==> src/rtl/adc_frame_trigger_pkg.sv <==
// Shared types for the ADC frame trigger: FSM state encoding and the sample type.
package adc_frame_trigger_pkg;

    localparam int DATA_W_DEF = 12;

    typedef logic [DATA_W_DEF-1:0] sample_t;

    typedef enum logic [1:0] {
        ST_IDLE      = 2'b00,
        ST_WAIT_TRIG = 2'b01,
        ST_CAPTURE   = 2'b10,
        ST_DONE      = 2'b11
    } state_e;

endpackage

==> src/rtl/adc_frame_trigger_decimator.sv <==
// Decimator: free-running 0..decim counter; latches one ADC sample and strobes per wrap.
module adc_decimator
    import adc_frame_trigger_pkg::*;
#(
    parameter int DATA_W  = DATA_W_DEF,
    parameter int DECIM_W = 8
) (
    input  logic               i_clk,
    input  logic               i_reset_n,
    input  logic [DATA_W-1:0]  i_adc_data,
    input  logic [DECIM_W-1:0] i_decim,
    output logic [DATA_W-1:0]  o_dec_sample,
    output logic               o_dec_stb
);

    logic [DECIM_W-1:0] r_dcnt;
    logic [DATA_W-1:0]  r_dec_sample;
    logic               r_dec_stb;

    always_ff @(posedge i_clk) begin
        if (!i_reset_n) begin
            r_dcnt       <= '0;
            r_dec_sample <= '0;
            r_dec_stb    <= 1'b0;
        end else begin
            r_dec_stb <= 1'b0;
            if (r_dcnt == i_decim) begin
                r_dcnt       <= '0;
                r_dec_sample <= i_adc_data;
                r_dec_stb    <= 1'b1;
            end else if (r_dcnt > i_decim) begin
                // ratio shrank under the counter: resync silently
                r_dcnt <= '0;
            end else begin
                r_dcnt <= r_dcnt + 1'b1;
            end
        end
    end

    assign o_dec_sample = r_dec_sample;
    assign o_dec_stb    = r_dec_stb;

endmodule

==> src/rtl/adc_frame_trigger.sv <==
// Decimate ADC samples, wait for a hysteresis level trigger, emit one FRAME_LEN frame.
// Build option: define AUTO_TRIG_EN to force a trigger after TIMEOUT strobes in WAIT_TRIG.
module adc_frame_trigger
    import adc_frame_trigger_pkg::*;
#(
    parameter int DATA_W    = DATA_W_DEF,
    parameter int DECIM_W   = 8,
    parameter int FRAME_LEN = 1024,
    parameter int HYST      = 16,
    parameter int TIMEOUT   = 65535
) (
    input  logic               i_clk,
    input  logic               i_reset_n,
    input  logic [DATA_W-1:0]  i_adc_data,
    input  logic [DECIM_W-1:0] i_decim,
    input  logic [DATA_W-1:0]  i_trig_level,
    input  logic               i_free_run,
    input  logic               i_arm,
    output logic [DATA_W-1:0]  o_data_out,
    output logic               o_data_valid,
    output logic               o_tongbu,
    output logic               o_busy,
    output logic [1:0]         o_state
);

    localparam int               FCNT_W = $clog2(FRAME_LEN);
    localparam logic [DATA_W-1:0] HYST_V = DATA_W'(HYST);

    state_e             r_state, w_state_nxt;
    logic [FCNT_W-1:0]  r_fcnt, w_fcnt_nxt;
    logic               r_low_seen, w_low_nxt;
    logic               w_emit, w_first, w_trig, w_below, w_auto;
    logic [DATA_W-1:0]  w_dec_sample, w_thr_low, r_cap, r_data_out;
    logic               w_dec_stb, r_emit, r_first, r_data_valid, r_tongbu;

    adc_decimator #(.DATA_W(DATA_W), .DECIM_W(DECIM_W)) u_dec (
        .i_clk       (i_clk),
        .i_reset_n   (i_reset_n),
        .i_adc_data  (i_adc_data),
        .i_decim     (i_decim),
        .o_dec_sample(w_dec_sample),
        .o_dec_stb   (w_dec_stb)
    );

    assign w_thr_low = (i_trig_level > HYST_V) ? i_trig_level - HYST_V : '0;
    assign w_below   = w_dec_sample < w_thr_low;
    assign w_trig    = i_free_run | w_auto | (r_low_seen & (w_dec_sample >= i_trig_level));

`ifdef AUTO_TRIG_EN
    localparam int TCNT_W = $clog2(TIMEOUT + 1);
    logic [TCNT_W-1:0] r_tcnt;

    always_ff @(posedge i_clk) begin
        if (!i_reset_n || r_state != ST_WAIT_TRIG) r_tcnt <= '0;
        else if (w_dec_stb)                        r_tcnt <= r_tcnt + 1'b1;
    end

    // the strobe that would bring the count to TIMEOUT fires the trigger
    assign w_auto = (r_tcnt == TCNT_W'(TIMEOUT - 1));
`else
    assign w_auto = (TIMEOUT < 0);
`endif

    always_ff @(posedge i_clk) begin
        if (!i_reset_n) r_state <= ST_IDLE;
        else            r_state <= w_state_nxt;
    end

    always_comb begin
        w_state_nxt = r_state;
        w_fcnt_nxt  = r_fcnt;
        w_low_nxt   = r_low_seen;
        w_emit      = 1'b0;
        w_first     = 1'b0;
        unique case (r_state)
            ST_IDLE: begin
                w_low_nxt  = 1'b0;
                w_fcnt_nxt = '0;
                if (i_arm) w_state_nxt = ST_WAIT_TRIG;
            end
            ST_WAIT_TRIG: begin
                if (!i_arm) begin
                    w_state_nxt = ST_IDLE;
                end else if (w_dec_stb) begin
                    if (w_trig) begin
                        w_state_nxt = ST_CAPTURE;
                        w_emit      = 1'b1;
                        w_first     = 1'b1;
                        w_fcnt_nxt  = FCNT_W'(1);
                        w_low_nxt   = 1'b0;
                    end else if (w_below) begin
                        w_low_nxt = 1'b1;
                    end
                end
            end
            ST_CAPTURE: begin
                if (w_dec_stb) begin
                    w_emit = 1'b1;
                    if (r_fcnt == FCNT_W'(FRAME_LEN - 1)) begin
                        w_state_nxt = ST_DONE;
                        w_fcnt_nxt  = '0;
                    end else begin
                        w_fcnt_nxt = r_fcnt + 1'b1;
                    end
                end
            end
            ST_DONE: begin
                w_low_nxt   = 1'b0;
                w_state_nxt = i_arm ? ST_WAIT_TRIG : ST_IDLE;
            end
            default: w_state_nxt = ST_IDLE;
        endcase
    end

    // one capture stage plus one output stage: a latched sample reaches the pins two edges later
    always_ff @(posedge i_clk) begin
        if (!i_reset_n) begin
            r_fcnt       <= '0;
            r_low_seen   <= 1'b0;
            r_emit       <= 1'b0;
            r_first      <= 1'b0;
            r_cap        <= '0;
            r_data_out   <= '0;
            r_data_valid <= 1'b0;
            r_tongbu     <= 1'b0;
        end else begin
            r_fcnt       <= w_fcnt_nxt;
            r_low_seen   <= w_low_nxt;
            r_emit       <= w_emit;
            r_first      <= w_first;
            if (w_emit) r_cap <= w_dec_sample;
            r_data_valid <= r_emit;
            r_tongbu     <= r_first;
            if (r_emit) r_data_out <= r_cap;
        end
    end

    assign o_data_out   = r_data_out;
    assign o_data_valid = r_data_valid;
    assign o_tongbu     = r_tongbu;
    assign o_busy       = (r_state == ST_WAIT_TRIG) || (r_state == ST_CAPTURE);
    assign o_state      = r_state;

endmodule
==> config.mk <==
export PLATFORM = ihp-sg13g2
export DESIGN_NAME = adc_frame_trigger
export DESIGN_NICKNAME = d
export VERILOG_FILES = /design/src/rtl/adc_frame_trigger_pkg.sv /design/src/rtl/adc_frame_trigger_decimator.sv /design/src/rtl/adc_frame_trigger.sv
export SDC_FILE = /design/constraint.sdc
export NUM_CORES = 1
export LEC_CHECK = 0
export BUFFER_PORTS_ARGS = -buffer_cell sg13g2_buf_1
export CORE_ASPECT_RATIO = 0.9
export CORE_UTILIZATION = 40
export CTS_CLUSTER_SIZE = 7
export DETAILED_ROUTE_END_ITERATION = 8
export PLACE_DENSITY = 0.73
export SLEW_MARGIN = 20
export SYNTH_ARGS = -nofsm -noshare
export SYNTH_HDL_FRONTEND = slang
export SYNTH_HIERARCHICAL = 1
export SYNTH_SLANG_ARGS = --single-unit
==> constraint.sdc <==
create_clock -name i_clk -period 1.4 [get_ports i_clk]
set_clock_uncertainty 0.1 [all_clocks]
set_input_delay 0.14 -clock i_clk [delete_from_list [all_inputs] [get_ports i_clk]]
set_output_delay 0.14 -clock i_clk [all_outputs]
set_load 0.05 [all_outputs]
==> results.ini, run 1 <==
[critical_path]
path_class = flip-flop to flip-flop
path_buf_inv = 4
cp_slowest_stage_delay_ns = 0.21
cp_cell_sequence = inv_4 > a221oi_1 > a221oi_1 > o21ai_1 > buf_2 > a22oi_1 > buf_4 > buf_8 > nand2b_1 > a21oi_1
cpMaxStageDelayCell = dfrbpq_2
end_kind = flip-flop
crit_family = compound AO/OA/AOI/OAI gates
critPathMostFrequentCell = a221oi_1
arrival_ns = 1.58
cp-start-kind = flip-flop
crit_path_max_fanout = 5
required_ns = 1.50

[placement]
hpwl_um = 10400
portBuffers = 52
finalWeightedCongestion = 0.495

[grt]
grt.metal2_usage_pct = 17.8
grt_max_degree = 17
grtUsagemetal4_pct = 0.419
busiest_layer = Metal2
grt_pass1_wl_um = 21300
grt_pass1_vias = 3632
grt_util_metal3_pct = 10.5
gr-total-overflow = 0
gr-usage-all-layers_pct = 6.93
antenna_found_initial = 0

[final_layout]
syn2layout_area_growth_pct = 32.6
layout_commonest_cell = buf_1
drive_gt1_share_pct = 7.73
mostFrequentLayoutCells = buf_1 (138), nand2_1 (62), tiehi (62)
diodes = 0
final_nets = 684

[clocking]
ctsHtreeMaxLevel = 4
numCtsBuffers = 17
cts.path.max_buffers = 2
clock_latency_ns = 0.33
cts_tree = built
cts_sinks = 62
clock-root-buffer = buf_4
clkTransAtPathRegs_ns = 0.03

[routing]
drt-initial-drc-count = 268
routed_via_density = 5.60
ant_nets = 0
drc = 0
wl_um = 13100
drt-wirelength-per-cell_um = 19.9
first_pass_iters = 4
vias = 3694

[sta]
max_freq_ghz = 0.676
period_share_pct = 106
worst_pin_slew_ns = 0.228
drv_fanout = 1
relSlewSlack_pct = 90.9
post-route-min-period_ns = 1.48
rsz0062_at_grt = true
setup-tns-final_ns = -1.04
whs_ns = 0.0204
setup_viol = 22
final_hold_viol_count = 0
fin_ws_ns = -0.0803
slew_viol_final = 0

[power]
ir_worst_vdd_mv = 30.1
total_power_uw = 4160
power.leakage_uw = 0.478
power_density_nw_per_um2 = 482

[synthesis]
synth_warnings = 4
synth_area_per_cell_um2 = 15.0
synthesis.area_um2 = 6510
ys_seq_area_share_pct = 46.6
netlist_instances = 434
ys_seq_elements = 62
synthDistinctLibCells = 33

[die]
pin_count = 53
die_h_um = 156
rows = 31
initial_utilization_pct = 41.5
tap_cells = 0
die_w_um = 169
die-area_um2 = 26400
core-area_um2 = 15700

[min_path]
min-delay-path-class = input pin to flip-flop

[outcome]
status = finished with violations
violations = max-fanout violations, negative setup slack

[flow_run]
max-cap-violations = 0

-- state kept, by name, summed over array words and instances (netlist names) --
| register | cells |
|---|---|
| o_data_out | 12 |
| r_cap | 12 |
| r_first | 1 |
| r_emit | 1 |
| u_dec/r_dcnt | 8 |
| u_dec/o_dec_stb | 1 |
| r_fcnt | 10 |
| o_data_valid | 1 |
| o_state | 2 |
| r_low_seen | 1 |
| o_tongbu | 1 |
| u_dec/o_dec_sample | 12 |
-- kinds of logic (layout without fill, tap and decap cells) --
logic type,Yosys count,after routing,share of synthesized area (%)
flip-flops,62,62,46.6
XOR/XNOR,10,10,2.23
AND/OR/NAND/NOR,220,220,30.2
AO/OA/AOI/OAI,103,103,16.4
other,2,62,0.223
buffers and inverters,37,203,4.29
-- layout make-up --
type	count	area (µm²)
multi-input combinational	333	3190
fill	918	7060
clock buffer	29	479
sequential	62	3050
timing repair buffer	157	1370
inverter	15	88.9
clock inverter	2	10.9
tie	62	450
-- where the power goes --
group          switching [µW]  total, µW  internal [µW]
Combinational             143        256            113
Clock                     527       1490            960
Sequential               9.23       2420           2410
Total                     678       4160           3480
-- worst register-to-register path: cells and delay by family, from the launching register on --
family | cells | stage delay (ns)
buffers and inverters | 4 | 0.35
flip-flops | 1 | 0.21
AND/OR/NAND/NOR | 1 | 0.10
AO/OA/AOI/OAI | 5 | 0.59
-- synth_stat cells --
| master | count | area [µm²] |
|---|---|---|
| tiehi | 2 | 14.5 |
| buf_1 | 12 | 87.1 |
| a22oi_1 | 5 | 54.2 |
| buf_2 | 8 | 72.6 |
| and2_1 | 4 | 36.3 |
| buf_4 | 1 | 14.5 |
| nor2b_1 | 14 | 127 |
| inv_1 | 15 | 81.6 |
| nand4_1 | 18 | 196 |
| a21oi_1 | 36 | 327 |
| and4_1 | 2 | 29.0 |
| or3_1 | 1 | 12.7 |
| and4_2 | 1 | 16.3 |
| nor2_1 | 18 | 131 |
| o21ai_1 | 37 | 336 |
| nand3b_1 | 3 | 38.1 |
| or4_2 | 2 | 32.7 |
| or2_1 | 10 | 90.7 |
| and2_2 | 1 | 10.9 |
| xnor2_1 | 1 | 14.5 |
| xor2_1 | 9 | 131 |
| buf_8 | 1 | 23.6 |
| nor4_2 | 2 | 43.5 |
| nand2b_1 | 51 | 463 |
| a21o_1 | 7 | 88.9 |
| nor2b_2 | 1 | 12.7 |
| nand3_1 | 16 | 145 |
| nor3_1 | 10 | 90.7 |
| and3_1 | 2 | 25.4 |
| a221oi_1 | 18 | 261 |
| nor4_1 | 1 | 10.9 |
| nand2_1 | 63 | 457 |
| dfrbpq_1 | 62 | 3040 |
-- per-layer routing --
| layer | wire (µm) | vias to the layer above |
|---|---|---|
| Metal5 | 0 | - |
| Metal4 | 447 | 0 |
| Metal3 | 5700 | 110 |
| Metal2 | 6960 | 1639 |
| Metal1 | - | 1945 |
-- final timing paths --
path | from | end | slack [ns] | depth (start not counted)
min reg2reg | r_first | o_tongbu | 0.16 | 1
min | i_decim[4] | u_dec/r_dcnt[0] | 0.02 | 4
max | u_dec/o_dec_sample[1] | r_cap[0] | -0.08 | 10
max reg2reg | u_dec/o_dec_sample[1] | r_cap[0] | -0.08 | 10
-- stage by stage --
step           util [%]  cell area [µm²]  std cells  setup WS, ns
4_1_cts            54.6             8570        659       -0.0994
2_1_floorplan         -             6950        494        0.0287
3_3_place_gp       49.8             7810        612       -0.0852
6_report           55.0             8640        660       -0.0803
5_1_grt            55.0             8640        660        -0.152
3_5_place_dp       49.8             7810        612        -0.138
-- what timing repair did --
item                       4_1_cts  5_1_grt
resized for setup               10       11
setup buffers                    3        1
pin swaps                       27        9
hold buffers                    13        0
hold endpoints to repair        14        0
cloned                           0        0
setup endpoints to repair       23       37
(Power assumes the default switching activity.)
==> run 2, diff against run 1 <==
--- a/config.mk
+++ b/config.mk
@@ -7,10 +7,10 @@
 export LEC_CHECK = 0
 export BUFFER_PORTS_ARGS = -buffer_cell sg13g2_buf_1
 export CORE_ASPECT_RATIO = 0.9
-export CORE_UTILIZATION = 40
+export CORE_UTILIZATION = 30
 export CTS_CLUSTER_SIZE = 7
 export DETAILED_ROUTE_END_ITERATION = 8
-export PLACE_DENSITY = 0.73
+export PLACE_DENSITY = 0.6
 export SLEW_MARGIN = 20
 export SYNTH_ARGS = -nofsm -noshare
 export SYNTH_HDL_FRONTEND = slang
==> run 2 against run 1 <==
Net effect: the flow still finishes with violations (max-fanout violations, negative setup slack); flip-flop and latch count unchanged; sequential power about the same; critical path depth did not move; power increased by 25%; critical path type unchanged; worst setup slack got worse by 0.017 ns.
==> results.ini, run 2 (synthesis gave the netlist of run 1 again) <==
[die]
die_w_um = 190  ; +12%
pin_count = 53  ; unchanged
die_h_um = 175  ; +12%
core-area_um2 = 21100  ; +34%
die-area_um2 = 33300  ; +26%
rows = 36  ; +16%
initial_utilization_pct = 30.9  ; -11 points
tap_cells = 0  ; unchanged

[power]
clockPowerShare_pct = 48.3  ; +13 points
power.leakage_uw = 0.798  ; +67%
p_switching_uw = 859  ; +27%
internal-power_uw = 4340  ; +24%
comb_power_share_pct = 5.0  ; -1.1 points
power_frac_seq_pct = 46.6  ; -11 points
ir_worst_vdd_mv = 5.66  ; -81%
power_density_nw_per_um2 = 574  ; +19%
p_sw_share_pct = 16.5  ; +0.24 points

[final_layout]
syn2layout_area_growth_pct = 39.1
diodes = 0  ; unchanged
layout_commonest_cell = buf_1
post-route-util_pct = 42.9  ; -12 points
drive_gt1_share_pct = 6.65  ; -1.1 points
mostFrequentLayoutCells = buf_1 (164), tiehi (62), nand2_1 (60)
final_nets = 701  ; +2.5%

[min_path]
worstHoldEndpoint = u_dec/r_dcnt[0]
whs_path_depth = 4  ; unchanged
min-delay-path-class = input pin to flip-flop
hp-start = i_decim[4]

[critical_path]
reg2reg_from = u_dec/o_dec_sample[3]
path_class = flip-flop to flip-flop
reg2reg_to = r_cap[7]
crit_path_max_fanout = 7  ; +2
cpMaxStageDelayCell = a221oi_1
arrival_ns = 1.56  ; -0.02 ns
ff2ff_setup_slack_ns = -0.1  ; -0.02 ns
cp-start-kind = flip-flop
cp_cell_sequence = nor2b_1 > a221oi_1 > a221oi_1 > o21ai_1 > buf_2 > a22oi_1 > buf_2 > buf_8 > nand2_1 > a21oi_1
end_kind = flip-flop
r2r_cells = 10  ; unchanged
required_ns = 1.47  ; -0.03 ns
cp_slowest_stage_delay_ns = 0.25  ; +0.04 ns

[outcome]
violations = max-fanout violations, negative setup slack
status = finished with violations

[routing]
wl_metal4_um = 443  ; -0.89%
wl_metal2_um = 7360  ; +5.8%
vias = 3670  ; -0.65%
wl_um = 13800  ; +5.1%
ant_nets = 0  ; unchanged
drc = 0  ; unchanged
drt-wirelength-per-cell_um = 20.3  ; +2.4%
routed_via_density = 5.42  ; -3.1%
wl_metal3_um = 5970  ; +4.7%
first_pass_iters = 4  ; unchanged
drt-initial-drc-count = 192  ; -28%

[sta]
final_hold_viol_count = 0  ; unchanged
drv_fanout = 1  ; unchanged
relSlewSlack_pct = 90.0  ; -0.97 points
post-route-min-period_ns = 1.50  ; +0.0168 ns
setup_viol = 24  ; +9.1%
fin_ws_ns = -0.0971  ; -0.0168 ns
period_share_pct = 107  ; +1.2 points
max_freq_ghz = 0.668  ; -1.1%
slew_viol_final = 0  ; unchanged
worst_pin_slew_ns = 0.252  ; +0.0244 ns
rsz0062_at_grt = true
whs_ns = 0.0540  ; +0.0337 ns

[grt]
grt_pass1_vias = 3797  ; +4.5%
grt_max_degree = 17  ; unchanged
antenna_found_initial = 0  ; unchanged
gr-total-overflow = 0  ; unchanged
gr-usage-all-layers_pct = 5.89  ; -1.0 points
grt_pass1_wl_um = 22600  ; +6.1%

[placement]
finalWeightedCongestion = 0.511  ; +3.4%
hpwl_um = 10700  ; +3.6%
portBuffers = 52  ; unchanged

[clocking]
clkTransAtPathRegs_ns = 0.03  ; about the same
numCtsBuffers = 17  ; unchanged
cts_tree = built
clock-root-buffer = buf_8
clock_latency_ns = 0.29  ; -0.04 ns
cts_sinks = 62  ; unchanged
cts.path.max_buffers = 2  ; unchanged
ctsHtreeMaxLevel = 4  ; unchanged

[flow_run]
max-cap-violations = 0  ; unchanged

-- run 2: cell count changes in the layout (fill, tap and decap cells not counted), sizes merged --
cell,delta
buf,+17
-- run 2: timing repair --
| item | CTS | global route |
|---|---|---|
| setup buffers | 6 | 4 |
| pin swaps | 18 | 6 |
| gates resized for setup | 6 | 6 |
| hold buffers | 13 | 0 |
| hold endpoints to repair | 13 | 0 |
| endpoints found under the setup margin | 24 | 28 |
-- run 2: cell type report --
class	instances	area, µm²
Timing Repair Buffer	174	1430
Tie cell	62	450
Sequential cell	62	3050
Fill cell	1308	12000
Inverter	15	85.3
Clock buffer	29	836
Multi-Input combinational cell	333	3200
Clock inverter	2	10.9
-- run 2: worst max-delay path by stage --
stage | from | endpoint | slack (ns)
after global routing | u_dec/o_dec_sample[3] | r_cap[5] | -0.22
final | u_dec/o_dec_sample[3] | r_cap[7] | -0.1
after floorplan | o_state[1] | r_fcnt[7] | 0.03
after global placement | i_trig_level[3] | r_cap[5] | -0.12
after CTS | u_dec/o_dec_sample[2] | r_cap[5] | -0.07
after detailed placement | i_trig_level[3] | r_cap[5] | -0.17
-- run 2: power by group through the flow --
stage / Clock, µW / Combinational, µW / Sequential, µW
3_5_place_dp: 0 / 227 / 2440
3_3_place_gp: 0 / 222 / 2440
2_1_floorplan: 0 / 129 / 2450
4_1_cts: 2570 / 254 / 2420
5_1_grt: 2650 / 291 / 2420
6_report: 2510 / 262 / 2420
-- run 2: layer usage --
metal   track usage (%)  up-vias  part of all wire (%)
Metal1                -     1983                     -
Metal2             14.8     1610                    53
Metal3             9.10       77                    43
Metal4            0.280        0                   3.2
Metal5                0        -                     0
-- run 2: critical path: cells and delay by family (launching register included) --
family | cells | cell delay (ns)
compound gates | 5 | 0.62
buf+inv | 3 | 0.32
simple gates | 2 | 0.12
flops | 1 | 0.20
-- run 2: metrics by stage --
stage	worst slack, ns	power [µW]	instances	area, µm²	TNS (ns)
2_1_floorplan	0.0287	2570	494	6950	0
3_3_place_gp	-0.118	2670	623	7880	-1.97
3_5_place_dp	-0.169	2670	623	7880	-3.18
4_1_cts	-0.0724	5240	673	9010	-0.896
5_1_grt	-0.215	5360	677	9060	-4.07
6_report	-0.0971	5200	677	9060	-1.43
==> run 3, diff against run 2 <==
--- a/config.mk
+++ b/config.mk
@@ -6,11 +6,13 @@
 export NUM_CORES = 1
 export LEC_CHECK = 0
 export BUFFER_PORTS_ARGS = -buffer_cell sg13g2_buf_1
+export CELL_PAD_IN_SITES_DETAIL_PLACEMENT = 0
+export CELL_PAD_IN_SITES_GLOBAL_PLACEMENT = 2
 export CORE_ASPECT_RATIO = 0.9
 export CORE_UTILIZATION = 30
 export CTS_CLUSTER_SIZE = 7
 export DETAILED_ROUTE_END_ITERATION = 8
-export PLACE_DENSITY = 0.6
+export PLACE_DENSITY = 0.81
 export SLEW_MARGIN = 20
 export SYNTH_ARGS = -nofsm -noshare
 export SYNTH_HDL_FRONTEND = slang
==> run 3 against run 2 <==
Net effect: critical endpoint is now r_fcnt[1]; register-to-register slack gained 0.05 ns; the flow still finishes with violations (max-fanout violations, negative setup slack); global-route usage shrank 0.053 points; via count shrank 2.9%; sequential power is essentially flat; count of clock-buffer cells in the layout is the same; largest power group unchanged; power shrank 0.76%; flip-flop and latch count is the same; routed wire length grew 1.8%; worst setup slack gained 0.054 ns; fmax grew 3.8%; sequential share of layout area grew 0.18 points.
==> results.ini, run 3 (synthesis gave the netlist of run 1 again) <==
[sta]
post-route-min-period_ns = 1.44  ; -0.0542 ns
max_freq_ghz = 0.693  ; +3.8%
relSlewSlack_pct = 90.5  ; +0.50 points
period_share_pct = 103  ; -3.9 points
worst_pin_slew_ns = 0.239  ; -0.0125 ns
fin_ws_ns = -0.0429  ; +0.0542 ns
slew_viol_final = 0  ; unchanged
whs_ns = 0.0511  ; -0.00296 ns
drv_fanout = 1  ; unchanged
final_hold_viol_count = 0  ; unchanged
rsz0062_at_grt = true
setup_viol = 16  ; -33%

[routing]
wl_metal3_um = 6560  ; +9.9%
drc = 0  ; unchanged
top_layer = Metal4
vias = 3565  ; -2.9%
drt-initial-drc-count = 136  ; -29%
first_pass_iters = 4  ; unchanged
routed_via_density = 5.39  ; -0.66%
wl_metal2_um = 7140  ; -3.0%
wl_metal4_um = 319  ; -28%
wl_um = 14000  ; +1.8%
drt-wirelength-per-cell_um = 21.2  ; +4.1%
ant_nets = 0  ; unchanged

[critical_path]
path_class = flip-flop to flip-flop
end_kind = flip-flop
crit_path_max_fanout = 3  ; -4
required_ns = 1.46  ; about the same
cp-start-kind = flip-flop
arrival_ns = 1.50  ; -0.06 ns

[placement]
hpwl_um = 11100  ; +3.6%
portBuffers = 52  ; unchanged
dp_slack_ns = -0.127  ; +0.0420 ns
finalWeightedCongestion = 0.528  ; +3.3%

[grt]
antenna_found_initial = 0  ; unchanged
gr-usage-all-layers_pct = 5.84  ; -0.053 points
grt_max_degree = 17  ; unchanged
gr-total-overflow = 0  ; unchanged
grt_pass1_wl_um = 22400  ; -0.60%
grt_pass1_vias = 3758  ; -1.0%

[die]
tap_cells = 0  ; unchanged
core-area_um2 = 21100  ; unchanged
die_w_um = 190  ; unchanged
die_h_um = 175  ; unchanged
die-area_um2 = 33300  ; unchanged
initial_utilization_pct = 30.9  ; unchanged
pin_count = 53  ; unchanged
rows = 36  ; unchanged

[final_layout]
post-route-util_pct = 42.7  ; -0.23 points
mostFrequentLayoutCells = buf_1 (143), nand2_1 (63), tiehi (62)
final_nets = 686  ; -2.1%
layout_commonest_cell = buf_1
syn2layout_area_growth_pct = 38.3
drive_gt1_share_pct = 7.70  ; +1.1 points
diodes = 0  ; unchanged

[clocking]
clock-root-buffer = buf_8
numCtsBuffers = 17  ; unchanged
clkTransAtPathRegs_ns = 0.03  ; about the same
cts.path.max_buffers = 2  ; unchanged
clock_latency_ns = 0.29  ; about the same
ctsHtreeMaxLevel = 4  ; unchanged
cts_tree = built
cts_sinks = 62  ; unchanged

[power]
power.leakage_uw = 0.792  ; -0.76%
power_density_nw_per_um2 = 572  ; -0.22%
ir_worst_vdd_mv = 25.4  ; +350%

[flow_run]
max-cap-violations = 0  ; unchanged

[outcome]
status = finished with violations
violations = max-fanout violations, negative setup slack

[min_path]
min-delay-path-class = input pin to flip-flop

==> run 3: cell types whose count changed in the layout (fill, tap and decap cells not counted), sizes merged <==
cell	change
dlygate4sd3	-1
buf	-14
==> run 3: path summary, 6_finish.rpt <==
path | start | end | slack (ns) | depth (start not counted)
worst max-delay path | u_dec/o_dec_sample[2] | r_fcnt[1] | -0.04 | 8
worst min-delay path | i_reset_n | o_state[1] | 0.05 | 3
worst max register to register | u_dec/o_dec_sample[2] | r_fcnt[1] | -0.04 | 8
worst min register to register | r_first | o_tongbu | 0.16 | 1
==> run 3: what timing repair did <==
| action | 4_1_cts | 5_1_grt |
|---|---|---|
| hold endpoints to repair | 12 | 0 |
| gates resized for setup | 5 | 8 |
| pin swaps | 32 | 5 |
| setup endpoints to repair | 21 | 29 |
| hold buffers | 12 | 0 |
| setup buffers | 2 | 4 |
==> run 3: where the power goes <==
group / internal [µW] / switching (µW) / total (µW)
logic: 111 / 142 / 253
registers: 2410 / 9.12 / 2420
clock network: 1810 / 674 / 2480
==> run 3: metal layers <==
metal,global-route usage (%),vias up
Metal5,0,-
Metal4,0,0
Metal3,9.91,43
Metal2,13.8,1564
Metal1,-,1958
==> run 3: through the flow <==
stage	power (µW)	std cells	setup TNS, ns	cell area, µm²
3_5_place_dp	2670	613	-1.79	7850
5_1_grt	5320	662	-2.60	9010
6_report	5160	662	-0.195	9010
2_1_floorplan	2570	494	0	6950
4_1_cts	5200	658	-0.904	8960
3_3_place_gp	2660	613	-1.45	7850
==> run 3: area by class of cell <==
cell class	count	area (µm²)
tie cells	62	450
fillers	1373	12100
inverters	15	85.3
clock inverters	2	10.9
clock buffers	29	836
multi-input cells	333	3200
flip-flops and latches	62	3050
repair buffers	159	1380
==> run 3: critical path, stage by stage, from the launching register on <==
cell and delay (ns):
dfrbpq_1 0.19, inv_2 0.03, a221oi_1 0.17, a221oi_1 0.14
o21ai_1 0.19, buf_2 0.13, and4_2 0.19, nand2b_1 0.10
a221oi_1 0.08
